**src/rtl/ahb_lite_master.sv**
```systemverilog
// AHB-Lite burst master: turns one local command into a SINGLE or INCR burst on the bus,
// with checking of alignment, size and 1 KB crossing, ERROR handling and done/err reporting.
module ahb_lite_master #(
  parameter int unsigned DW = 32,
  parameter int unsigned AW = 32
) (
  input  logic          hclk,
  input  logic          hresetn,
  input  logic          cmd_valid,
  output logic          cmd_ready,
  input  logic          cmd_write,
  input  logic [AW-1:0] cmd_addr,
  input  logic [2:0]    cmd_size,
  input  logic [3:0]    cmd_len,
  input  logic [DW-1:0] wdata_in,
  output logic          wdata_req,
  output logic [DW-1:0] rdata_out,
  output logic          rdata_valid,
  output logic          done,
  output logic          err,
  output logic [AW-1:0] haddr,
  output logic [1:0]    htrans,
  output logic          hwrite,
  output logic [2:0]    hsize,
  output logic [2:0]    hburst,
  output logic [DW-1:0] hwdata,
  input  logic          hready,
  input  logic          hresp,
  input  logic [DW-1:0] hrdata
);

  localparam logic [1:0] HtIdle   = 2'b00;
  localparam logic [1:0] HtNonseq = 2'b10;
  localparam logic [1:0] HtSeq    = 2'b11;
  localparam logic [2:0] MaxSize  = (DW == 64) ? 3'd3 : 3'd2;

  typedef enum logic [1:0] {StIdle, StAddr, StLast, StErr} state_e;

  state_e        r_state;
  state_e        w_state_next;
  logic [AW-1:0] r_addr;
  logic          r_write;
  logic [2:0]    r_size;
  logic [2:0]    r_burst;
  logic [3:0]    r_beats_left;  // address phases still to issue after the current one
  logic          r_first;       // current address phase is the first beat (no data phase yet)
  logic [DW-1:0] r_hwdata;
  logic [DW-1:0] r_rdata;
  logic          r_rvalid;
  logic          r_done;
  logic          r_err;

  logic [AW-1:0] w_mask;
  logic [15:0]   w_span;
  logic          w_bad;
  logic          w_accept;
  logic          w_reject;
  logic          w_addr_done;
  logic          w_rd_done;
  logic          w_finish_ok;
  logic          w_finish_err;

  // Command legality: alignment, transfer size against the bus width, 1 KB crossing.
  assign w_mask = (AW'(1) << cmd_size) - AW'(1);
  assign w_span = {6'd0, cmd_addr[9:0]} + ((16'(cmd_len) + 16'd1) << cmd_size);
  assign w_bad  = ((cmd_addr & w_mask) != '0) || (cmd_size > MaxSize) || (w_span > 16'd1024);

  assign haddr       = r_addr;
  assign hwrite      = r_write;
  assign hsize       = r_size;
  assign hburst      = r_burst;
  assign hwdata      = r_hwdata;
  assign rdata_out   = r_rdata;
  assign rdata_valid = r_rvalid;
  assign done        = r_done;
  assign err         = r_err;

  // State register.
  always_ff @(posedge hclk or negedge hresetn) begin
    if (!hresetn) begin
      r_state <= StIdle;
    end else begin
      r_state <= w_state_next;
    end
  end

  // Next state, bus control outputs and datapath strobes.
  always_comb begin
    w_state_next = r_state;
    cmd_ready    = 1'b0;
    htrans       = HtIdle;
    wdata_req    = 1'b0;
    w_accept     = 1'b0;
    w_reject     = 1'b0;
    w_addr_done  = 1'b0;
    w_rd_done    = 1'b0;
    w_finish_ok  = 1'b0;
    w_finish_err = 1'b0;
    unique case (r_state)
      StIdle: begin
        // The cycle carrying done never accepts, so back-to-back commands get a gap.
        cmd_ready = ~r_done;
        if (cmd_valid && !r_done) begin
          if (w_bad) begin
            w_reject = 1'b1;
          end else begin
            w_accept     = 1'b1;
            w_state_next = StAddr;
          end
        end
      end
      StAddr: begin
        htrans = r_first ? HtNonseq : HtSeq;
        if (!r_first && hresp && !hready) begin
          w_state_next = StErr;
        end else if (hready) begin
          w_addr_done = 1'b1;
          wdata_req   = r_write;
          w_rd_done   = !r_first && !r_write;
          if (r_beats_left == 4'd0) begin
            w_state_next = StLast;
          end
        end
      end
      StLast: begin
        if (hresp && !hready) begin
          w_state_next = StErr;
        end else if (hready) begin
          w_rd_done    = !r_write;
          w_finish_ok  = 1'b1;
          w_state_next = StIdle;
        end
      end
      StErr: begin
        if (hready) begin
          w_finish_err = 1'b1;
          w_state_next = StIdle;
        end
      end
      default: w_state_next = StIdle;
    endcase
  end

  // Command capture, address stepping, write/read data and completion pulses.
  always_ff @(posedge hclk or negedge hresetn) begin
    if (!hresetn) begin
      r_addr       <= '0;
      r_write      <= 1'b0;
      r_size       <= 3'd0;
      r_burst      <= 3'd0;
      r_beats_left <= 4'd0;
      r_first      <= 1'b0;
      r_hwdata     <= '0;
      r_rdata      <= '0;
      r_rvalid     <= 1'b0;
      r_done       <= 1'b0;
      r_err        <= 1'b0;
    end else begin
      r_rvalid <= 1'b0;
      r_done   <= 1'b0;
      r_err    <= 1'b0;
      if (w_accept) begin
        r_addr       <= cmd_addr;
        r_write      <= cmd_write;
        r_size       <= cmd_size;
        r_burst      <= (cmd_len == 4'd0) ? 3'b000 : 3'b001;
        r_beats_left <= cmd_len;
        r_first      <= 1'b1;
      end
      if (w_reject || w_finish_err) begin
        r_done <= 1'b1;
        r_err  <= 1'b1;
      end
      if (w_finish_ok) begin
        r_done <= 1'b1;
      end
      if (w_addr_done) begin
        r_addr  <= r_addr + (AW'(1) << r_size);
        r_first <= 1'b0;
        if (r_beats_left != 4'd0) begin
          r_beats_left <= r_beats_left - 4'd1;
        end
        if (r_write) begin
          r_hwdata <= wdata_in;
        end
      end
      if (w_rd_done) begin
        r_rdata  <= hrdata;
        r_rvalid <= 1'b1;
      end
    end
  end

endmodule

```
**config.mk**
```make
export PLATFORM = ihp-sg13g2
export DESIGN_NAME = ahb_lite_master
export DESIGN_NICKNAME = d
export VERILOG_FILES = /design/src/rtl/ahb_lite_master.sv
export SDC_FILE = /design/constraint.sdc
export NUM_CORES = 1
export LEC_CHECK = 0
export BUFFER_PORTS_ARGS = -buffer_cell sg13g2_buf_2
export CORE_MARGIN = 22
export CORE_UTILIZATION = 48
export DETAILED_ROUTE_END_ITERATION = 7
export PLACE_DENSITY = 0.82
export SETUP_SLACK_MARGIN = 0.2
export SYNTH_ARGS = -nofsm -noshare
export SYNTH_HDL_FRONTEND = slang
export SYNTH_SLANG_ARGS = --single-unit
```
**constraint.sdc**
```tcl
create_clock -name hclk -period 2 [get_ports hclk]
set_input_delay 0 -clock hclk [delete_from_list [all_inputs] [get_ports hclk]]
set_output_delay 0 -clock hclk [all_outputs]
set_load 0.02 [all_outputs]
```
**ihp-sg13g2_excerpts/config.mk**
```make
# Some lines of ihp-sg13g2/config.mk
# The design's config.mk overrides what is set with ?=.
export DONT_USE_CELLS += \
sg13g2_lgcp_1 \
sg13g2_sighold \
sg13g2_slgcp_1 \
sg13g2_dfrbp_2
export IO_PLACER_V ?= Metal2
export IO_PLACER_H ?= Metal3
export MIN_ROUTING_LAYER    ?= Metal2
export MAX_ROUTING_LAYER    ?= Metal5
```
**ihp-sg13g2_excerpts/tech.lef**
```lef
# Some lines of ihp-sg13g2/lef/sg13g2_tech.lef
LAYER Metal1
  TYPE ROUTING ;
  DIRECTION HORIZONTAL ;
  PITCH 0.42 ;
  WIDTH 0.16 ;
END Metal1
LAYER Metal2
  TYPE ROUTING ;
  DIRECTION VERTICAL ;
  PITCH 0.48 ;
  WIDTH 0.20 ;
END Metal2
LAYER Metal3
  TYPE ROUTING ;
  DIRECTION HORIZONTAL ;
  PITCH 0.42 ;
  WIDTH 0.20 ;
END Metal3
LAYER Metal4
  TYPE ROUTING ;
  DIRECTION VERTICAL ;
  PITCH 0.48 ;
  WIDTH 0.20 ;
END Metal4
LAYER Metal5
  TYPE ROUTING ;
  DIRECTION HORIZONTAL ;
  PITCH 0.42 ;
  WIDTH 0.20 ;
END Metal5
# Some lines of ihp-sg13g2/lef/sg13g2_stdcell.lef
SITE CoreSite
  CLASS CORE ;
  SIZE 0.48 BY 3.78 ;
END CoreSite
```
**ihp-sg13g2_excerpts/setRC.tcl**
```tcl
# Some lines of ihp-sg13g2/setRC.tcl
# Resistance in kohm and capacitance in pF, per um of wire. Final timing uses extracted values instead.
set_layer_rc -layer Metal2 -resistance 2.53519E-03 -capacitance 1.69121E-04
set_layer_rc -layer Metal3 -resistance 1.54329E-03 -capacitance 1.82832E-04
set_layer_rc -layer Metal4 -resistance 6.31424E-04 -capacitance 1.66454E-04
set_layer_rc -layer Metal5 -resistance 6.84051E-04 -capacitance 8.57431E-05
set_wire_rc -signal -resistance 2.07259E-03 -capacitance 1.73072E-04
set_wire_rc -clock -resistance 2.48603E-03 -capacitance 1.44812E-04
```
**ihp-sg13g2_excerpts/cells.lib**
```liberty
/* Excerpt of the cell library that the flow read, with its values unchanged. Cells: for some kinds
   of gate, the type with the most instances after synthesis of the first run. It also covers part
   of the worst setup path after synthesis of the first run. Some of that path's arcs have their
   delay table, with only the index points near the path's slews and loads. Further tables are
   examples, with their first few index points only. Other cells, attributes and tables are omitted.
   */
/* ihp-sg13g2/lib/sg13g2_stdcell_typ_1p20V_25C.lib */
library (sg13g2_stdcell_typ_1p20V_25C) {
  delay_model : table_lookup;
  capacitive_load_unit (1,pf);
  leakage_power_unit : "1pW";
  time_unit : "1ns";
  voltage_unit : "1V";
  nom_temperature : 25;
  nom_voltage : 1.2;
  operating_conditions (sg13g2_stdcell_typ_1p20V_25C) {
    process : 1;
    temperature : 25;
    voltage : 1.2;
  }
  lu_table_template (TIMING_DELAY_7x7ds1) {
    variable_1 : input_net_transition;
    variable_2 : total_output_net_capacitance;
  }
  power_lut_template (passive_POWER_7x1ds1) {
    variable_1 : input_transition_time;
  }
  cell (sg13g2_a21oi_1) {
    area : 9.072;
    pin (Y) {
      direction : "output";
      function : "!((A1*A2)+B1)";
      timing () {
        related_pin : "A2";
        timing_sense : negative_unate;
        timing_type : combinational;
        cell_fall (TIMING_DELAY_7x7ds1) {
          index_1 ("0.0186, 0.0966");
          index_2 ("0.001, 0.0234");
          values ( \
            "0.0437264, 0.138243", \
            "0.0725252, 0.175583" \
          );
        }
      }
    }
    pin (A1) {
      direction : "input";
      capacitance : 0.00301392;
    }
    pin (A2) {
      direction : "input";
      capacitance : 0.00304949;
    }
    pin (B1) {
      direction : "input";
      capacitance : 0.00287829;
    }
  }
  cell (sg13g2_buf_1) {
    area : 7.2576;
    pin (X) {
      direction : "output";
      function : "A";
      timing () {
        related_pin : "A";
        timing_sense : positive_unate;
        timing_type : combinational;
        cell_rise (TIMING_DELAY_7x7ds1) {
          index_1 ("0.0186, 0.0966");
          index_2 ("0.001, 0.0234");
          values ( \
            "0.0497009, 0.115315", \
            "0.0829743, 0.149228" \
          );
        }
      }
    }
    pin (A) {
      direction : "input";
      capacitance : 0.00226339;
    }
  }
  cell (sg13g2_dfrbpq_1) {
    area : 48.9888;
    cell_leakage_power : 510.516;
    pin (Q) {
      direction : "output";
      function : "IQ";
    }
    pin (CLK) {
      direction : "input";
      capacitance : 0.00276968;
      internal_power () {
        rise_power (passive_POWER_7x1ds1) {
          index_1 ("0.0186, 0.0966, 0.174");
          values ( \
            "0.0110468, 0.0106605, 0.0106869" \
          );
        }
      }
    }
    pin (D) {
      direction : "input";
      capacitance : 0.00141962;
    }
    pin (RESET_B) {
      direction : "input";
      capacitance : 0.00508666;
    }
    ff (IQ,IQN) {
      clear : "RESET_B'";
      clocked_on : "CLK";
      next_state : "D";
    }
  }
  cell (sg13g2_mux2_1) {
    area : 18.144;
    cell_leakage_power : 246.339;
    pin (X) {
      direction : "output";
      function : "(!S*A0)+(S*A1)";
    }
    pin (A0) {
      direction : "input";
      capacitance : 0.00278055;
    }
    pin (A1) {
      direction : "input";
      capacitance : 0.00288461;
    }
    pin (S) {
      direction : "input";
      capacitance : 0.00505031;
    }
  }
  cell (sg13g2_nand2_1) {
    area : 7.2576;
    pin (Y) {
      direction : "output";
      function : "!(A*B)";
      timing () {
        related_pin : "B";
        timing_sense : negative_unate;
        timing_type : combinational;
        cell_fall (TIMING_DELAY_7x7ds1) {
          index_1 ("0.0186, 0.0966");
          index_2 ("0.001, 0.0234, 0.039");
          values ( \
            "0.0350609, 0.128175, 0.191859", \
            "0.0596944, 0.16506, 0.229528" \
          );
        }
      }
    }
    pin (A) {
      direction : "input";
      capacitance : 0.00288593;
    }
    pin (B) {
      direction : "input";
      capacitance : 0.00297812;
    }
  }
  cell (sg13g2_nor2_1) {
    area : 7.2576;
    cell_leakage_power : 82.9235;
    pin (Y) {
      direction : "output";
      function : "!(A+B)";
    }
    pin (A) {
      direction : "input";
      capacitance : 0.00304068;
    }
    pin (B) {
      direction : "input";
      capacitance : 0.00291906;
    }
  }
  cell (sg13g2_nor3_1) {
    area : 9.072;
    pin (Y) {
      direction : "output";
      function : "!(A+B+C)";
      timing () {
        related_pin : "C";
        timing_sense : negative_unate;
        timing_type : combinational;
        cell_rise (TIMING_DELAY_7x7ds1) {
          index_1 ("0.0186, 0.0966");
          index_2 ("0.001, 0.0234, 0.039");
          values ( \
            "0.05497, 0.255903, 0.392517", \
            "0.079928, 0.28532, 0.42247" \
          );
        }
      }
    }
    pin (A) {
      direction : "input";
      capacitance : 0.00301098;
    }
    pin (B) {
      direction : "input";
      capacitance : 0.00302226;
    }
    pin (C) {
      direction : "input";
      capacitance : 0.00289876;
    }
  }
  cell (sg13g2_o21ai_1) {
    area : 9.072;
    cell_leakage_power : 126.64;
    pin (Y) {
      direction : "output";
      function : "!((A1+A2)*B1)";
    }
    pin (A1) {
      direction : "input";
      capacitance : 0.00337155;
    }
    pin (A2) {
      direction : "input";
      capacitance : 0.0033406;
    }
    pin (B1) {
      direction : "input";
      capacitance : 0.00320963;
    }
  }
}
```
-- Use of the excerpt's cells after synthesis of the first run
- instances and area (library cell ; count ; total area (um^2)):
    dfrbpq_1 ; 111 ; 5437.8
    mux2_1 ; 69 ; 1251.9
    o21ai_1 ; 46 ; 417.3
    nor2_1 ; 43 ; 312.1
    nand2_1 ; 33 ; 239.5
    nor3_1 ; 29 ; 263.1
    a21oi_1 ; 27 ; 244.9
    buf_1 ; 21 ; 152.4
    types not in the excerpt (35) ; 282 ; 3321.4
    all cells ; 661 ; 11640.4

-- Cell delays on the worst setup path before layout of the first run
No wires, ideal clock.
- path type: register to register
- launch clock arrival: 0.0000 ns
- arc by arc (library cell ; pins ; edge in and out ; input transition (ns) ; load capacitance (pF) ; cell delay (ns)):
    dfrbpq_1 ; CLK -> Q ; rise -> rise ; 0.0000 ; 0.0227 ; 0.2103
    buf_2 ; A -> X ; rise -> rise ; 0.1003 ; 0.0187 ; 0.1223
    inv_1 ; A -> Y ; rise -> fall ; 0.0520 ; 0.0147 ; 0.0671
    a221oi_1 ; B2 -> Y ; fall -> rise ; 0.0560 ; 0.0077 ; 0.1812
    a21o_1 ; A2 -> X ; rise -> rise ; 0.1657 ; 0.0118 ; 0.1742
    a21oi_1 ; A2 -> Y ; rise -> fall ; 0.0637 ; 0.0055 ; 0.0803
    o21ai_1 ; A1 -> Y ; fall -> rise ; 0.0713 ; 0.0032 ; 0.1014
    a22oi_1 ; A2 -> Y ; rise -> fall ; 0.0718 ; 0.0117 ; 0.1169
    nor3_1 ; B -> Y ; fall -> rise ; 0.1130 ; 0.0134 ; 0.2133
    and4_1 ; D -> X ; rise -> rise ; 0.2080 ; 0.0023 ; 0.2000
    buf_1 ; A -> X ; rise -> rise ; 0.0380 ; 0.0142 ; 0.0967
    nand2_1 ; B -> Y ; rise -> fall ; 0.0675 ; 0.0085 ; 0.0844
    nor3_1 ; C -> Y ; fall -> rise ; 0.0791 ; 0.0090 ; 0.1470
    nor3_1 ; C -> Y ; rise -> fall ; 0.1564 ; 0.0028 ; 0.0640
    a221oi_1 ; C1 -> Y ; fall -> rise ; 0.0446 ; 0.0014 ; 0.0734
- arrival: 1.9323 ns
- required time: 1.8621 ns
- path slack: -0.0702 ns

==> results by group, run 1 <==
Detailed routing
  • Via count: around 8300
  • Vias/cell: approximately 6.7
  • Routed length per placed instance: roughly 36 um
  • DRT iter0 DRCs: 804
  • Antenna Nets Post-Route: 0
  • Drt pass-1 iters: 5
  • Routed wl Metal4: approximately 4900 um
  • Metal3 routed WL: about 18000 um
  • Total wire length: approximately 45000 um
  • Drc violations: 0
  • Metal2 Wirelength: approximately 22000 um

Yosys
  • Seq cells post-synth: about 110
  • Sequential-to-total area share from yosys stat: 46.7%
  • Top cell type's share of synthesized area: 46.7%
  • Area contributors post-synth: dfrbpq_1, mux2_1, a221oi_1
  • Cell variety after synth: 43
  • Largest area contributor in the netlist: dfrbpq_1
  • Cells after Synth: roughly 660
  • Mapped Avg Cell Area: 17.6 um2
  • Synthesized cell area: around 12000 um2
  • Yosys warns: 1

Die
  • Die area: around 40000 um2
  • Die Y: ~200 um
  • Starting Density: approximately half
  • Tapcells: 0
  • Die X: roughly 200 um
  • Rows: between 40 and 50
  • Io pins: 219
  • Core Region: between 20000 and 25000 um2

Power
  • Overall power: ~11 mW
  • Power Internal: about 7.7 mW
  • Sequential power share: between 40% and 50%
  • Peak supply drop: around 12000 uV
  • Clock network power share: between 10% and 20%
  • PD cells: slightly above 600 nW/um2
  • Net Sw Frac: 32.4%
  • LEAKAGE: ~570 nW
  • Combinational Power Share: 37.4%
  • Net switching power: between 3 and 4 mW

Global routing
  • Global-route wire length before repair: approximately 58000 um
  • Gr usage total: 13.1%
  • Vias in the first global route: ~7400
  • Initial antenna violation count: 0
  • Largest net degree at the start of global routing: 17
  • Gr ovfl total: 0

Timing
  • Setup TNS: -1.19 ns
  • RSZ-0062 raised after global routing: yes
  • Fin crit share: 108%
  • Min Tclk post-route: roughly 2.2 ns
  • Slew Limit Fails: 0
  • Max Freq: approximately 0.46 GHz
  • Final setup violation count: 23
  • Final WS setup: -0.153 ns
  • Max-fanout violation count: 1
  • Slew @ Worst Pin: approximately 0.34 ns
  • Slew headroom: a little under nine tenths
  • Hold Vio Cnt, Final: 0
  • Skew final: 0.00823 ns

Worst setup path
  • Worst setup path class: reg2reg
  • Worst-path cell chain: o21ai_1, a221oi_1, a21o_1, buf_2, a21oi_2, o21ai_1, a22oi_1, buf_1, nor3_2, and4_2, nand2_2, nor3_2, buf_1, buf_1, a221oi_1
  • CP arrival: around 2.3 ns
  • Reg-to-reg startpoint: hsize[1]
  • CP max stage cell: and4_2
  • CP peak stage delay: between 0.2 and 0.3 ns
  • WP data required: about 2.2 ns
  • CP Capture Type: flop
  • CP Max Fanout: 5
  • CP most frequent cell: buf_1
  • RR Endpoint: haddr[28]
  • Worst setup SP type: flop
  • R2r worst-path depth: 15
  • R2r setup slk: -0.15 ns

Place
  • Routability cong.: 0.630
  • Placed inst area: between 10000 and 15000 um2
  • DP HPWL: about 24000 um
  • Pre-CTS setup slack: -0.268 ns
  • Port Buffers: about 220

Run status
  • Outcome: finished with violations
  • Failing checks: max-fanout violations, negative setup slack

Clock network
  • Reg clk slew, reported paths: around 0.03 ns
  • Skew-Pair Late Insertion Delay: ~0.30 ns
  • Clk root buf: buf_8
  • CTS Buf Count: 17
  • Clock tree buffer depth: 2
  • CTS tree: done
  • Clock H-tree levels: 4
  • Clock sink count: between 100 and 150

Hold path
  • Hold Startpoint: cmd_len[1]
  • Hold Path Cell Cnt: 4
  • Hold Crit Class: in2reg
  • Min-Delay Endpoint: r_beats_left[1]

Final layout
  • Layout cell share with drive strength beyond 1: about 31%
  • Layout net count: ~1300
  • Ant diodes: 0
  • Final instance area: 18600 um2
  • Fin util: 77.0%
  • Layout overhead on the synthesized area: 59.5%

Run
  • MaxCap Viol Count: 0
## how the worst max path moves through the flow
| stage | startpoint | endpoint | slack, ns |
|---|---|---|---|
| global route | hsize[1] | haddr[23] | -0.23 |
| CTS | cmd_size[0] | haddr[3] | 0.11 |
| global placement | cmd_size[0] | haddr[25] | -0.20 |
| detailed placement | cmd_size[0] | haddr[14] | -0.27 |
| finish | hsize[1] | haddr[28] | -0.15 |
| floorplan | cmd_len[1] | r_beats_left[1] | 0.03 |
## kinds of logic after synthesis
group	after synthesis	synth area share (%)
compound gates	141	13.4
simple gates	229	18.0
other cells	1	0.0623
flops	111	46.7
mux	76	12.0
xor+xnor	11	1.37
buf+inv	92	8.56
## sequential cells by signal (all words and copies together) (netlist names), 2 cells and up
signal	cells
haddr	32
r_state	2
r_beats_left	4
rdata_out	32
hwdata	32
hsize	3
## worst max-delay path, delay by kind of cell (launching register included)
| family | cells | cell delay (ns) |
|---|---|---|
| DFF | 1 | 0.20 |
| AOI/OAI and AO/OA | 7 | 0.76 |
| buffers and inverters | 4 | 0.42 |
| and+or+nand+nor | 4 | 0.63 |
## Yosys cell counts, drive strengths merged
| library cell | n |
|---|---|
| a22oi | 20 |
| nand3 | 15 |
| tielo | 1 |
| a221oi | 34 |
| mux2 | 76 |
| nand2 | 37 |
| and4 | 5 |
| buf | 51 |
| inv | 41 |
| xnor2 | 8 |
| a21oi | 29 |
| and2 | 23 |
| nand4 | 7 |
| or2 | 11 |
| nor3 | 30 |
| nand3b | 4 |
| dfrbpq | 111 |
| and3 | 8 |
| nor2b | 19 |
| or3 | 3 |
| nor2 | 44 |
| nand2b | 17 |
| a21o | 12 |
| nor4 | 6 |
| xor2 | 3 |
| o21ai | 46 |
## area by class of cell
type                       instances  area (um2)
clock buffer                      30         844
fill                             824        5540
clock inverter                     1        5.44
tie                                2        14.5
inverter                          41         229
multi-input combinational        457        5400
timing repair buffer             603        6630
sequential                       111        5450
## metrics by stage
stage          instances  hold WS, ns
2_1_floorplan        662       0.0970
3_3_place_gp        1000        0.165
3_5_place_dp        1000        0.176
4_1_cts             1204      0.00532
5_1_grt             1245      0.00209
6_report            1245       0.0177
## power by group through the flow
stage          Combinational [mW]  Sequential, mW  Clock (mW)
3_5_place_dp                 3.28            4.95           0
6_report                     4.24            5.12        1.99
3_3_place_gp                 3.23            4.90           0
2_1_floorplan                1.41            5.40           0
4_1_cts                      3.72            4.96        1.93
5_1_grt                      4.43            5.16        2.06
## what timing repair did
action | 4_1_cts | 5_1_grt
endpoints found under the hold margin | 96 | 0
gates cloned | 0 | 0
gates resized for setup | 60 | 72
setup buffers | 79 | 41
pin swaps | 47 | 32
endpoints found under the setup margin | 44 | 46
hold buffers | 94 | 0
## routing by layer
metal / part of all wire [%] / vias up / track usage, %
Metal2: 48 / 4018 / 34.6
Metal4: 11 / 22 / 1.45
Metal1: - / 3586 / -
Metal3: 40 / 665 / 18.6
Metal5: 0.28 / - / 0
## placed cells by master (no fill, tap or decap), drive strengths merged
| cell | count |
|---|---|
| a21o | 12 |
| a21oi | 29 |
| a221oi | 34 |
| a22oi | 20 |
| and2 | 23 |
| and3 | 8 |
| and4 | 5 |
| buf | 539 |
| dfrbpq | 111 |
| dlygate4sd3 | 94 |
| inv | 42 |
| mux2 | 76 |
| nand2 | 37 |
| nand2b | 17 |
| nand3 | 15 |
| nand3b | 4 |
| nand4 | 7 |
| nor2 | 44 |
| nor2b | 19 |
| nor3 | 30 |
| nor4 | 6 |
| o21ai | 46 |
| or2 | 11 |
| or3 | 3 |
| tielo | 2 |
| xnor2 | 8 |
| xor2 | 3 |
Power figures use the tool's default switching activity.
==> inputs of run 2 (changes only) <==
--- a/config.mk
+++ b/config.mk
@@ -6,10 +6,12 @@
 export NUM_CORES = 1
 export LEC_CHECK = 0
 export BUFFER_PORTS_ARGS = -buffer_cell sg13g2_buf_2
-export CORE_MARGIN = 22
-export CORE_UTILIZATION = 48
+export CELL_PAD_IN_SITES_DETAIL_PLACEMENT = 0
+export CELL_PAD_IN_SITES_GLOBAL_PLACEMENT = 2
+export CORE_MARGIN = 20
+export CORE_UTILIZATION = 31
 export DETAILED_ROUTE_END_ITERATION = 7
-export PLACE_DENSITY = 0.82
+export PLACE_DENSITY = 0.81
 export SETUP_SLACK_MARGIN = 0.2
 export SYNTH_ARGS = -nofsm -noshare
 export SYNTH_HDL_FRONTEND = slang
==> run 2 against run 1 <==
Net effect:
- the run ends with max-fanout violations unresolved
- register-to-register slack better by 0.30 ns
- via count down 18%
- sequential power down 3%
- global-route usage down 5.1 points
- utilization down 28 points
- final area down 3.5%
- flip-flop and latch count unchanged
- worst setup slack better by 0.18 ns
- largest power group unchanged
- critical endpoint is now haddr[3]
==> results by group, run 2 (synthesized netlist as in run 1, its figures left out) <==
Global routing
  • Vias in the first global route: 6992 (-5.7%)
  • Gr ovfl total: 0 (unchanged)
  • Gr usage total: 8.06% (-5.1 points)
  • Largest net degree at the start of global routing: 17 (unchanged)
  • Initial antenna violation count: 0 (unchanged)
  • Global-route wire length before repair: 50800 um (-12%)

Detailed routing
  • Drt pass-1 iters: 4 (-1)
  • Routed length per placed instance: 29.1 um (-20%)
  • Total wire length: 34400 um (-24%)
  • Antenna Nets Post-Route: 0 (unchanged)
  • Drc violations: 0 (unchanged)
  • Vias/cell: 5.75 (-14%)
  • Via count: 6802 (-18%)
  • DRT iter0 DRCs: 382 (-52%)

Timing
  • Hold Vio Cnt, Final: 0 (unchanged)
  • Skew final: 0.0154 ns (+0.00717 ns)
  • Max-fanout violation count: 1 (unchanged)
  • Slew @ Worst Pin: 0.505 ns (+0.163 ns)
  • RSZ-0062 raised after global routing: yes
  • Slew Limit Fails: 0 (unchanged)
  • Setup TNS: 0 ns (+1.19 ns)
  • Final setup violation count: 0 (-100%)
  • Fin crit share: 98.7% (-9.0 points)
  • Slew headroom: 79.8% (-6.5 points)
  • Max Freq: 0.507 GHz (+9.1%)
  • Min Tclk post-route: 1.97 ns (-0.180 ns)

Die
  • Core Region: 36600 um2 (+52%)
  • Die X: 234 um (+17%)
  • Die area: 54700 um2 (+37%)
  • Io pins: 219 (unchanged)
  • Tapcells: 0 (unchanged)
  • Starting Density: 31.8% (-16 points)
  • Rows: 50 (+22%)
  • Die Y: 234 um (+17%)

Power
  • PD cells: 589 nW/um2 (-3.6%)
  • Peak supply drop: 10600 uV (-14%)
  • LEAKAGE: 1330 nW (+130%)
  • Overall power: 10.6 mW (-7.0%)

Hold path
  • Hold Crit Class: in2reg

Final layout
  • Non-Filler Instances: 1182 (-5.1%)
  • Ant diodes: 0 (unchanged)
  • Final instance area: 17900 um2 (-3.5%)
  • Layout cell share with drive strength beyond 1: 31.0% (+0.12 points)
  • Most frequent cells in the layout: buf_2, buf_1, dfrbpq_1
  • Commonest non-fill, non-tap cell in the layout: buf_2
  • Layout overhead on the synthesized area: 53.9%
  • Layout net count: 1278 (-4.8%)

Clock network
  • Clk root buf: buf_8
  • Reg clk slew, reported paths: 0.03 ns (about the same)
  • Clock sink count: 111 (unchanged)
  • Clock H-tree levels: 4 (unchanged)
  • Clock tree buffer depth: 2 (unchanged)
  • CTS tree: done
  • Skew-Pair Late Insertion Delay: 0.30 ns (about the same)
  • CTS Buf Count: 17 (unchanged)

Place
  • Routability cong.: 0.609 (-3.4%)
  • Port Buffers: 216 (unchanged)
  • Placed inst area: 14300 um2 (+0.23%)
  • DP HPWL: 25300 um (+4.2%)
  • # placed instances: 995 (-0.50%)

Worst setup path
  • Worst setup SP type: primary input
  • Worst setup path class: in2reg
  • CP Max Fanout: 8 (+3)
  • CP Capture Type: flop
  • R2r worst-path depth: 13 (-2)
  • RR Endpoint: haddr[27]
  • Crit. Startpoint: cmd_size[1]
  • R2r setup slk: 0.15 ns (+0.30 ns)
  • CP arrival: 2.13 ns (-0.19 ns)
  • Setup crit end: haddr[3]
  • Reg-to-reg startpoint: hsize[1]
  • WP data required: 2.16 ns (about the same)

Run status
  • Outcome: finished with violations
  • Failing checks: max-fanout violations

Run
  • MaxCap Viol Count: 0 (unchanged)
run 2: cell count changes in the layout (fill, tap and decap cells not counted), moves of 3 or more:
cell,delta
buf_1,-42
nor2_1,-4
buf_16,+3
buf_8,-19
buf_2,-5
nor2_2,+4
run 2: through the flow:
stage	setup WS, ns	hold slack [ns]	utilization (%)
2_1_floorplan	0.0267	0.0970	-
3_3_place_gp	-0.220	0.171	39.1
3_5_place_dp	-0.233	0.173	39.1
4_1_cts	0.123	0.00753	47.4
5_1_grt	-0.0778	0.00237	49.0
6_report	0.0265	0.0201	49.0
run 2: final cells by class:
type	count	area [um2]
Fill cell	2058	18600
Timing Repair Buffer	539	5960
Sequential cell	111	5450
Multi-Input combinational cell	457	5410
Clock buffer	31	851
Inverter	41	227
Tie cell	2	14.5
Clock inverter	1	5.44
run 2: report_power, final:
part / switching, mW / internal, mW / total [mW]
registers: 0.490 / 4.47 / 4.96
clock network: 0.654 / 1.28 / 1.93
logic: 1.90 / 1.77 / 3.67
run 2: metal layers:
metal	routed length [um]	global-route usage, %	up-vias
Metal1	-	-	3466
Metal2	17200	19.0	3214
Metal3	16700	13.8	118
Metal4	426	0	4
Metal5	54	0	-
run 2: worst min path at each step:
stage / from / to / slack, ns / cells after the start
5_1_grt: cmd_addr[1] / haddr[1] / 0.002 / 4
2_1_floorplan: hresetn / done / 0.1 / 0
4_1_cts: cmd_addr[9] / haddr[9] / 0.008 / 3
6_report: cmd_addr[9] / haddr[9] / 0.02 / 3
3_5_place_dp: cmd_addr[31] / haddr[31] / 0.17 / 3
3_3_place_gp: cmd_addr[31] / haddr[31] / 0.17 / 3
run 2: timing repair:
action / CTS / global route
setup buffers: 42 / 18
hold buffers: 93 / 2
setup endpoints to repair: 42 / 45
pin swaps: 44 / 32
endpoints found under the hold margin: 95 / 2
resized for setup: 46 / 51
run 2: critical path: stages:
cell and delay (ns):
buf_16 0.06, buf_2 0.11, nor3_2 0.11, nand4_1 0.16, a221oi_1 0.20, or3_1 0.17
buf_2 0.11, o21ai_1 0.11, a221oi_1 0.19, nor3_2 0.07, nor4_2 0.10, nand4_1 0.12
buf_2 0.11, a21oi_2 0.11, buf_8 0.14, buf_16 0.09, o21ai_1 0.06, a221oi_1 0.15
==> inputs of run 3 (changes only) <==
--- a/config.mk
+++ b/config.mk
@@ -8,7 +8,6 @@
 export BUFFER_PORTS_ARGS = -buffer_cell sg13g2_buf_2
 export CELL_PAD_IN_SITES_DETAIL_PLACEMENT = 0
 export CELL_PAD_IN_SITES_GLOBAL_PLACEMENT = 2
-export CORE_MARGIN = 20
 export CORE_UTILIZATION = 31
 export DETAILED_ROUTE_END_ITERATION = 7
 export PLACE_DENSITY = 0.81
==> run 3 against run 2 <==
Net effect:
- the flow still finishes with violations (max-fanout violations)
- combinational power is essentially flat
- worst setup slack improved by 0.020 ns
- sequential power barely moved
- largest cell class unchanged
- clock power hardly changed
- critical path depth decreased by 1
- clock-buffer cell count unchanged
- first-iteration DRC count rose by 20%
- clock skew fell by 0.011 ns
- final area fell by 0.35%
- maximum frequency grew 1.0%
==> results by group, run 3 (synthesized netlist as in run 1, its figures left out) <==
Run status
  • Outcome: finished with violations
  • Failing checks: max-fanout violations

Die
  • Die Y: 229 um (-2.1%)
  • Rows: 50 (unchanged)
  • Die area: 52300 um2 (-4.2%)
  • Starting Density: 31.8% (unchanged)
  • Tapcells: 0 (unchanged)
  • Core Region: 36600 um2 (unchanged)
  • Die X: 229 um (-2.1%)
  • Io pins: 219 (unchanged)

Worst setup path
  • Worst setup SP type: primary input
  • CP arrival: 2.11 ns (-0.02 ns)
  • R2r setup slk: 0.14 ns (about the same)
  • CP Max Fanout: 8 (unchanged)
  • WP data required: 2.16 ns (about the same)
  • Worst-path cell chain: buf_16, nor2b_1, a22oi_1, buf_2, buf_1, a221oi_1, xnor2_1, nand3_1, o21ai_1, nand4_1, nor4_2, nand4_1, a21oi_2, buf_8, buf_1, o21ai_1, a221oi_1
  • CP max stage cell: a221oi_1
  • CP peak stage delay: 0.20 ns (about the same)
  • Worst Path Buf+Inv: 5 (-1)
  • Delay-heaviest family, CP: compound AO/OA/AOI/OAI gates
  • CP Capture Type: flop
  • Worst setup path class: in2reg

Global routing
  • Largest net degree at the start of global routing: 17 (unchanged)
  • Gr usage total: 8.50% (+0.43 points)
  • Vias in the first global route: 6943 (-0.70%)
  • Gr ovfl total: 0 (unchanged)
  • Global-route wire length before repair: 50800 um (about the same)
  • Initial antenna violation count: 0 (unchanged)

Power
  • Overall power: 10.6 mW (+0.27%)
  • Peak supply drop: 20300 uV (+91%)
  • LEAKAGE: 1320 nW (-0.30%)
  • PD cells: 593 nW/um2 (+0.62%)

Clock network
  • Clock sink count: 111 (unchanged)
  • Clock tree buffer depth: 2 (unchanged)
  • Reg clk slew, reported paths: 0.03 ns (about the same)
  • Skew-Pair Late Insertion Delay: 0.30 ns (about the same)
  • Clock H-tree levels: 4 (unchanged)
  • CTS tree: done
  • Clk root buf: buf_8
  • CTS Buf Count: 17 (unchanged)

Timing
  • Skew final: 0.00440 ns (-0.0110 ns)
  • Final setup violation count: 0 (unchanged)
  • Slew @ Worst Pin: 0.263 ns (-0.242 ns)
  • Max Freq: 0.512 GHz (+1.0%)
  • Slew headroom: 89.5% (+9.6 points)
  • Hold Vio Cnt, Final: 0 (unchanged)
  • Final WS setup: 0.0469 ns (+0.0204 ns)
  • Setup TNS: 0 ns (unchanged)
  • Slew Limit Fails: 0 (unchanged)
  • Fin crit share: 97.7% (-1.0 points)
  • Min Tclk post-route: 1.95 ns (-0.0204 ns)
  • RSZ-0062 raised after global routing: yes
  • Max-fanout violation count: 1 (unchanged)

Run
  • MaxCap Viol Count: 0 (unchanged)

Place
  • Port Buffers: 216 (unchanged)
  • DP HPWL: 25000 um (-1.5%)
  • Pre-CTS setup slack: -0.288 ns (-0.0549 ns)
  • # placed instances: 995 (unchanged)
  • Routability cong.: 0.469 (-23%)

Hold path
  • Hold Crit Class: in2reg

Detailed routing
  • Antenna Nets Post-Route: 0 (unchanged)
  • Vias/cell: 5.85 (+1.7%)
  • Metal3 routed WL: 16400 um (-1.6%)
  • Drc violations: 0 (unchanged)
  • Routed length per placed instance: 29.5 um (+1.4%)
  • Total wire length: 34900 um (+1.4%)
  • Via count: 6911 (+1.6%)
  • Metal2 Wirelength: 17300 um (+0.55%)
  • Routed wl Metal4: 1130 um (+170%)
  • DRT iter0 DRCs: 458 (+20%)
  • Drt pass-1 iters: 5 (+1)

Final layout
  • Layout net count: 1277 (-0.078%)
  • Layout cell share with drive strength beyond 1: 29.9% (-1.1 points)
  • Commonest non-fill, non-tap cell in the layout: buf_2
  • Layout overhead on the synthesized area: 53.3%
  • Fin util: 48.8% (-0.17 points)
  • Ant diodes: 0 (unchanged)
  • Non-Filler Instances: 1181 (-0.085%)
  • Most frequent cells in the layout: buf_2, buf_1, dfrbpq_1
## run 3: changes by cell type in the layout (fill, tap and decap cells not counted), sizes merged
cell,previous run,this run
buf,475,468
dlygate4sd3,95,101
## run 3: power breakdown
part	switching, mW	internal (mW)	total [mW]
sequential	0.489	4.46	4.95
clock	0.678	1.28	1.96
combinational	1.92	1.75	3.67
total	3.09	7.49	10.6
## run 3: worst paths after layout
check	startpoint	to	cells past startpoint
max	cmd_size[0]	r_beats_left[1]	17
min	cmd_addr[9]	haddr[9]	3
max reg2reg	hsize[1]	haddr[13]	13
min reg2reg	hburst[0]	hburst[0]	2
max in group asynchronous	hresetn	rdata_out[11]	5
min in group asynchronous	hresetn	hwdata[10]	2
## run 3: what timing repair did
action                                  4_1_cts  5_1_grt
pin swaps                                    49       35
resized for setup                            62       28
hold endpoints to repair                    100        2
setup buffers                                34       19
endpoints found under the setup margin       43       46
hold buffers                                 99        2
## run 3: tightest hold or removal path, delay by kind of cell
kind                   cells  cell delay, ns
buffers and inverters      2            0.18
AOI/OAI and AO/OA          1            0.08
## run 3: metrics by stage
step	hold slack, ns	cell area [um2]
final	0.00824	17900
after global placement	0.167	14300
after global routing	0.0401	17900
after CTS	0.00427	17500
after detailed placement	0.168	14300
after floorplan	0.0970	11700
## run 3: area by class of cell
class,instances,area (um2)
Inverter,41,227
Multi-Input combinational cell,457,5410
Tie cell,2,14.5
Fill cell,2087,18700
Clock buffer,31,851
Clock inverter,1,5.44
Sequential cell,111,5440
Timing Repair Buffer,538,5900
## run 3: routing by layer
metal	part of all wire [%]	vias up	global-route usage (%)
Metal1	-	3461	-
Metal5	0	-	0
Metal3	47	182	13.9
Metal4	3.2	0	0.242
Metal2	50	3268	20.4
